File: config.mk
export PLATFORM = asap7
export DESIGN_NAME = regs_file_flat
export DESIGN_NICKNAME = d
export VERILOG_FILES = /design/src/rtl/regs_file_if.sv /design/src/rtl/regs_file.sv /design/src/flat_wrapper.sv
export SDC_FILE = /design/constraint.sdc
export NUM_CORES = 2
export LEC_CHECK = 0
export BUFFER_PORTS_ARGS = -buffer_cell BUFx2_ASAP7_75t_R
export CELL_PAD_IN_SITES_DETAIL_PLACEMENT = 1
export CELL_PAD_IN_SITES_GLOBAL_PLACEMENT = 1
export CORE_ASPECT_RATIO = 0.5
export CORE_MARGIN = 1
export CORE_UTILIZATION = 50
export CORNER = BC
export CTS_BUF_LIST = BUFx4_ASAP7_75t_R
export DETAILED_ROUTE_END_ITERATION = 8
export GPL_ROUTABILITY_DRIVEN = 0
export PLACE_DENSITY_LB_ADDON = 0.1
export SKIP_LAST_GASP = 1
export SLEW_MARGIN = 40
export SYNTH_ARGS = -nofsm -noshare
export SYNTH_HDL_FRONTEND = slang
export SYNTH_SLANG_ARGS = --single-unit
File: constraint.sdc
# times in ps, capacitances in fF
create_clock -name clk -period 540 [get_ports clk]
set_clock_uncertainty 15 [all_clocks]
set_input_delay 81 -clock clk [delete_from_list [all_inputs] [get_ports clk]]
set_output_delay 81 -clock clk [all_outputs]
set_load 2 [all_outputs]
File: src/rtl/regs_file_if.sv
// Bus bundle for the decode-stage register file: two read addresses with their
// combinational data, plus one write address/data/enable.
interface regs_file_if #(
   parameter int DATA_W = 32,
   parameter int ADDR_W = 5
);
   logic [ADDR_W-1:0] A1;
   logic [ADDR_W-1:0] A2;
   logic [ADDR_W-1:0] A3;
   logic [DATA_W-1:0] WD3;
   logic              WE3;
   logic [DATA_W-1:0] RD1;
   logic [DATA_W-1:0] RD2;

   modport master (
      output A1, A2, A3, WD3, WE3,
      input  RD1, RD2
   );

   modport slave (
      input  A1, A2, A3, WD3, WE3,
      output RD1, RD2
   );
endinterface

File: src/rtl/regs_file.sv
// MIPS-style 32x32 register file: two combinational read ports, one synchronous write port, $zero hardwired.
// Optional same-cycle write-to-read forwarding is enabled by defining REGS_FILE_WRITE_BYPASS_EN.
module regs_file #(
   parameter int DATA_W = 32,
   parameter int ADDR_W = 5
) (
   input  logic       clk,
   input  logic       rst,
   regs_file_if.slave bus
);
   localparam int NREGS = 2 ** ADDR_W;

   // Entry 0 is held at a constant zero on both paths, so synthesis trims it away.
   logic [DATA_W-1:0] regs_q [NREGS];
   logic [DATA_W-1:0] regs_d [NREGS];
   logic [DATA_W-1:0] rd1;
   logic [DATA_W-1:0] rd2;
   logic              wrValid;

   assign wrValid = bus.WE3 && (bus.A3 != '0);

   always_comb begin
      regs_d = regs_q;
      if (wrValid) begin
         regs_d[bus.A3] = bus.WD3;
      end
      regs_d[0] = '0;
   end

   always_ff @(posedge clk) begin
      if (rst) begin
         for (int i = 0; i < NREGS; i++) begin
            regs_q[i] <= '0;
         end
      end else begin
         regs_q <= regs_d;
      end
   end

   // Forwarding depends only on the write-port inputs, so reset leaves it active.
   always_comb begin
      rd1 = (bus.A1 == '0) ? '0 : regs_q[bus.A1];
      rd2 = (bus.A2 == '0) ? '0 : regs_q[bus.A2];
`ifdef REGS_FILE_WRITE_BYPASS_EN
      if (wrValid && (bus.A1 == bus.A3)) begin
         rd1 = bus.WD3;
      end
      if (wrValid && (bus.A2 == bus.A3)) begin
         rd2 = bus.WD3;
      end
`else
`endif
   end

   assign bus.RD1 = rd1;
   assign bus.RD2 = rd2;
endmodule

File: src/flat_wrapper.sv
// flat-port wrapper written by rule: the top's interface ports become plain ports
module regs_file_flat 
#(
   parameter int DATA_W = 32,
   parameter int ADDR_W = 5
)
  (clk, rst, bus_A1, bus_A2, bus_A3, bus_WD3, bus_WE3, bus_RD1, bus_RD2);
  regs_file_if #(.DATA_W(DATA_W), .ADDR_W(ADDR_W)) bus_i ();
  input  logic clk;
  input  logic rst;
  input wire logic [$bits(bus_i.A1)-1:0] bus_A1;
  input wire logic [$bits(bus_i.A2)-1:0] bus_A2;
  input wire logic [$bits(bus_i.A3)-1:0] bus_A3;
  input wire logic [$bits(bus_i.WD3)-1:0] bus_WD3;
  input wire logic [$bits(bus_i.WE3)-1:0] bus_WE3;
  output wire logic [$bits(bus_i.RD1)-1:0] bus_RD1;
  output wire logic [$bits(bus_i.RD2)-1:0] bus_RD2;
  assign bus_i.A1 = bus_A1;
  assign bus_i.A2 = bus_A2;
  assign bus_i.A3 = bus_A3;
  assign bus_i.WD3 = bus_WD3;
  assign bus_i.WE3 = bus_WE3;
  assign bus_RD1 = bus_i.RD1;
  assign bus_RD2 = bus_i.RD2;
  regs_file #(.DATA_W(DATA_W), .ADDR_W(ADDR_W)) u_core (.clk(clk), .rst(rst), .bus(bus_i));
endmodule
==> out/qor.txt <==
Inst Count DP: 6815
pin count of the biggest net entering global routing: 142
clock sink count: 992
setup repair after global routing missed its margin: false
synthesized instance count: 6993
P&R area growth vs syn: 1.21%
fin util: 50.8%
CP required: 444 ps
yosys warns: 1
Setup TNS: -1.72 ps
Slew HR: -5.33%
post-DR vias/cell: 10.2
# DRC: 0
number of H-tree levels: 4
syn avg cell area: 0.125 um2
pre-CTS WS: 73.9 ps
post-synth cell types: 27
filler cell count: 11600
Max-cap violations: 0
Biggest register: u_core.regs_q
routed via count: 72800
1st-pass router iterations: 6
Die H: 31.6 um
Global Route Usage Sum: 17.8%
CTS Buf Count: 171
top-area cell type share of the netlist area: 33.1%
fin crit share: 100%
Cell Area, Synth: 873 um2
Core Region: 1740 um2
power share of the clock group: 36.1%
Cell Rows: 109
CP Launch Type: input port
Final setup viols: 1
biggest regs: u_core.regs_q x992
measured slew at the worst slew-check pin: 337 ps
clock slew at reported path FFs: 14 ps
total setup buffers inserted after CTS: 0
syn nets: 7043
internal power: 4.30 mW
Final Critical Period: 542 ps
initial DRC count: 1993
sw power: 1.71 mW
outcome: finished with violations
peak supply drop: 2.22 mV
achievable clock frequency: 1850 MHz
most common cell in the netlist: OA211x2
Flop pwr share: 47.6%
Nets: 6739
Hold Path Class: input port to register
first-pass GRT wire length: 41.5 mm
Hold-fix buffers, CTS: 11
total gr overflow: 0
power per cell area: 6790 nW/um2
Switching Fraction: 28.4%
Die X: 61.1 um
max reg flops: 992
clock latency on the worst-skew pair: 107 ps
Power, Total: 6.01 mW
top_reg_cell synth: DFFHQNx1
CP endpoint kind: output port
Worst Setup Path Type: input port to output port
vias in the first global route: 62500
Cell Count, Final, Fillers Out: 7110
violated checks: slew limit, setup timing
Initial Util: 50.2%
Synth top cells by count: OA211x2, NAND2x1, DFFHQNx1
Slew Viols, Final: 33
PortBufs: 113
area leader, netlist: DFFHQNx1
# diodes: 0
CP Max Fanout: 69
sequential element share of the synthesized area: 33.1%
Gate power share: 16.4%
ys async rst share: 0%
post-route ant nets: 0
worst-case clock buffer depth: 4
leading post-synthesis cells by cell area: DFFHQNx1, OA211x2, NAND2x1
post-CTS resize count: 0
final hold viol count: 0
WL per Instance: 4.20 um
Final WS setup: -1.72 ps
CTS tree: done
Arr. time, crit path: 446 ps
Seq cells post-synth: 992
Leak: 609 nW
die area: 1930 um2
final wirelength: 29.8 mm
share of cells above drive strength 1: 41.4%
clk root buf: BUFx4
Top Ports: 114
hpwl dp: 18.0 mm
cell families after synthesis:
group           share of synthesized area, %
compound gates                          37.4
buf+inv                                 10.1
flops                                   33.1
simple gates                            19.3
final cells by class:
class	instances	area, um2	area share (%)
clock buffer	244	24.9	2.82
clock inverter	21	1.24	0.140
inverter	489	21.6	2.44
multi-input combinational	4666	497	56.2
sequential	992	289	32.7
tap	329	9.59	1.09
timing repair buffer	369	40.8	4.61
per-stage QoR:
stage	cell area [um2]	hold WS, ps
after global placement	849	41.4
after detailed placement	851	41.4
final	884	10.5
after global routing	884	0.526
after floorplan	873	40.5
after CTS	878	0.0186
power by group through the flow:
stage                     logic (mW)  clock network (mW)  registers [mW]
after CTS                      0.953                2.15            2.86
after floorplan                0.778                   0            2.95
final                          0.984                2.17            2.86
after global routing            1.00                2.26            2.86
after global placement         0.937                   0            2.95
after detailed placement       0.948                   0            2.95
layer usage:
layer / GRT usage, % / vias to the layer above / routed length, um
M1: - / 24400 / -
M2: 43.0 / 41600 / 10800
M3: 34.1 / 6219 / 13500
M4: 6.47 / 619 / 4670
M5: 3.07 / 16 / 764
M6: 0.491 / 0 / 93
M7: 0 / - / 0
worst max-delay path: stages:
cell,delay [ps]
BUFx2,23
INVx3,10
BUFx24,22
BUFx16f,20
OA211x2,90
OA21x2,22
OR4x1,31
AO31x2,17
BUFx2,18
worst paths after layout:
check                                   startpoint                 end  slack, ps  depth (start not counted)
worst max-delay path                     bus_A1[2]          bus_RD1[0]         -2                          9
worst min register to register  u_core.regs_q[928]  u_core.regs_q[928]         42                          2
worst max register to register  u_core.regs_q[735]  u_core.regs_q[735]        430                          2
worst min-delay path                    bus_WD3[0]  u_core.regs_q[480]         10                          2
placed cells by master (no fill, tap or decap), types with 3 or more instances in the layout:
cell      netlist  final
INVx2           2     26
BUFx6f         27     67
AND3x1         73     66
OR4x2           0      3
BUFx3         100    152
AOI221x1       40     40
OA211x2      1736   1736
DFFHQNx1      992    992
OR2x2          10     10
NAND2x2         6     15
AO21x1        516    516
AOI211x1       40     40
OR3x1           6      6
OR4x1         131    128
BUFx4           0    244
INVx1         487    480
AO221x1        48     48
INVx3           0      4
OAI21x1        80     80
AND3x2          0      5
BUFx16f         0     22
NOR2x1        138    138
BUFx2         694    122
AO31x2         64     64
OA221x2        64     64
NAND2x1      1452   1443
OA21x2        176    176
AND2x2         84     84
Note: power is estimated with default switching activity, not from simulation.
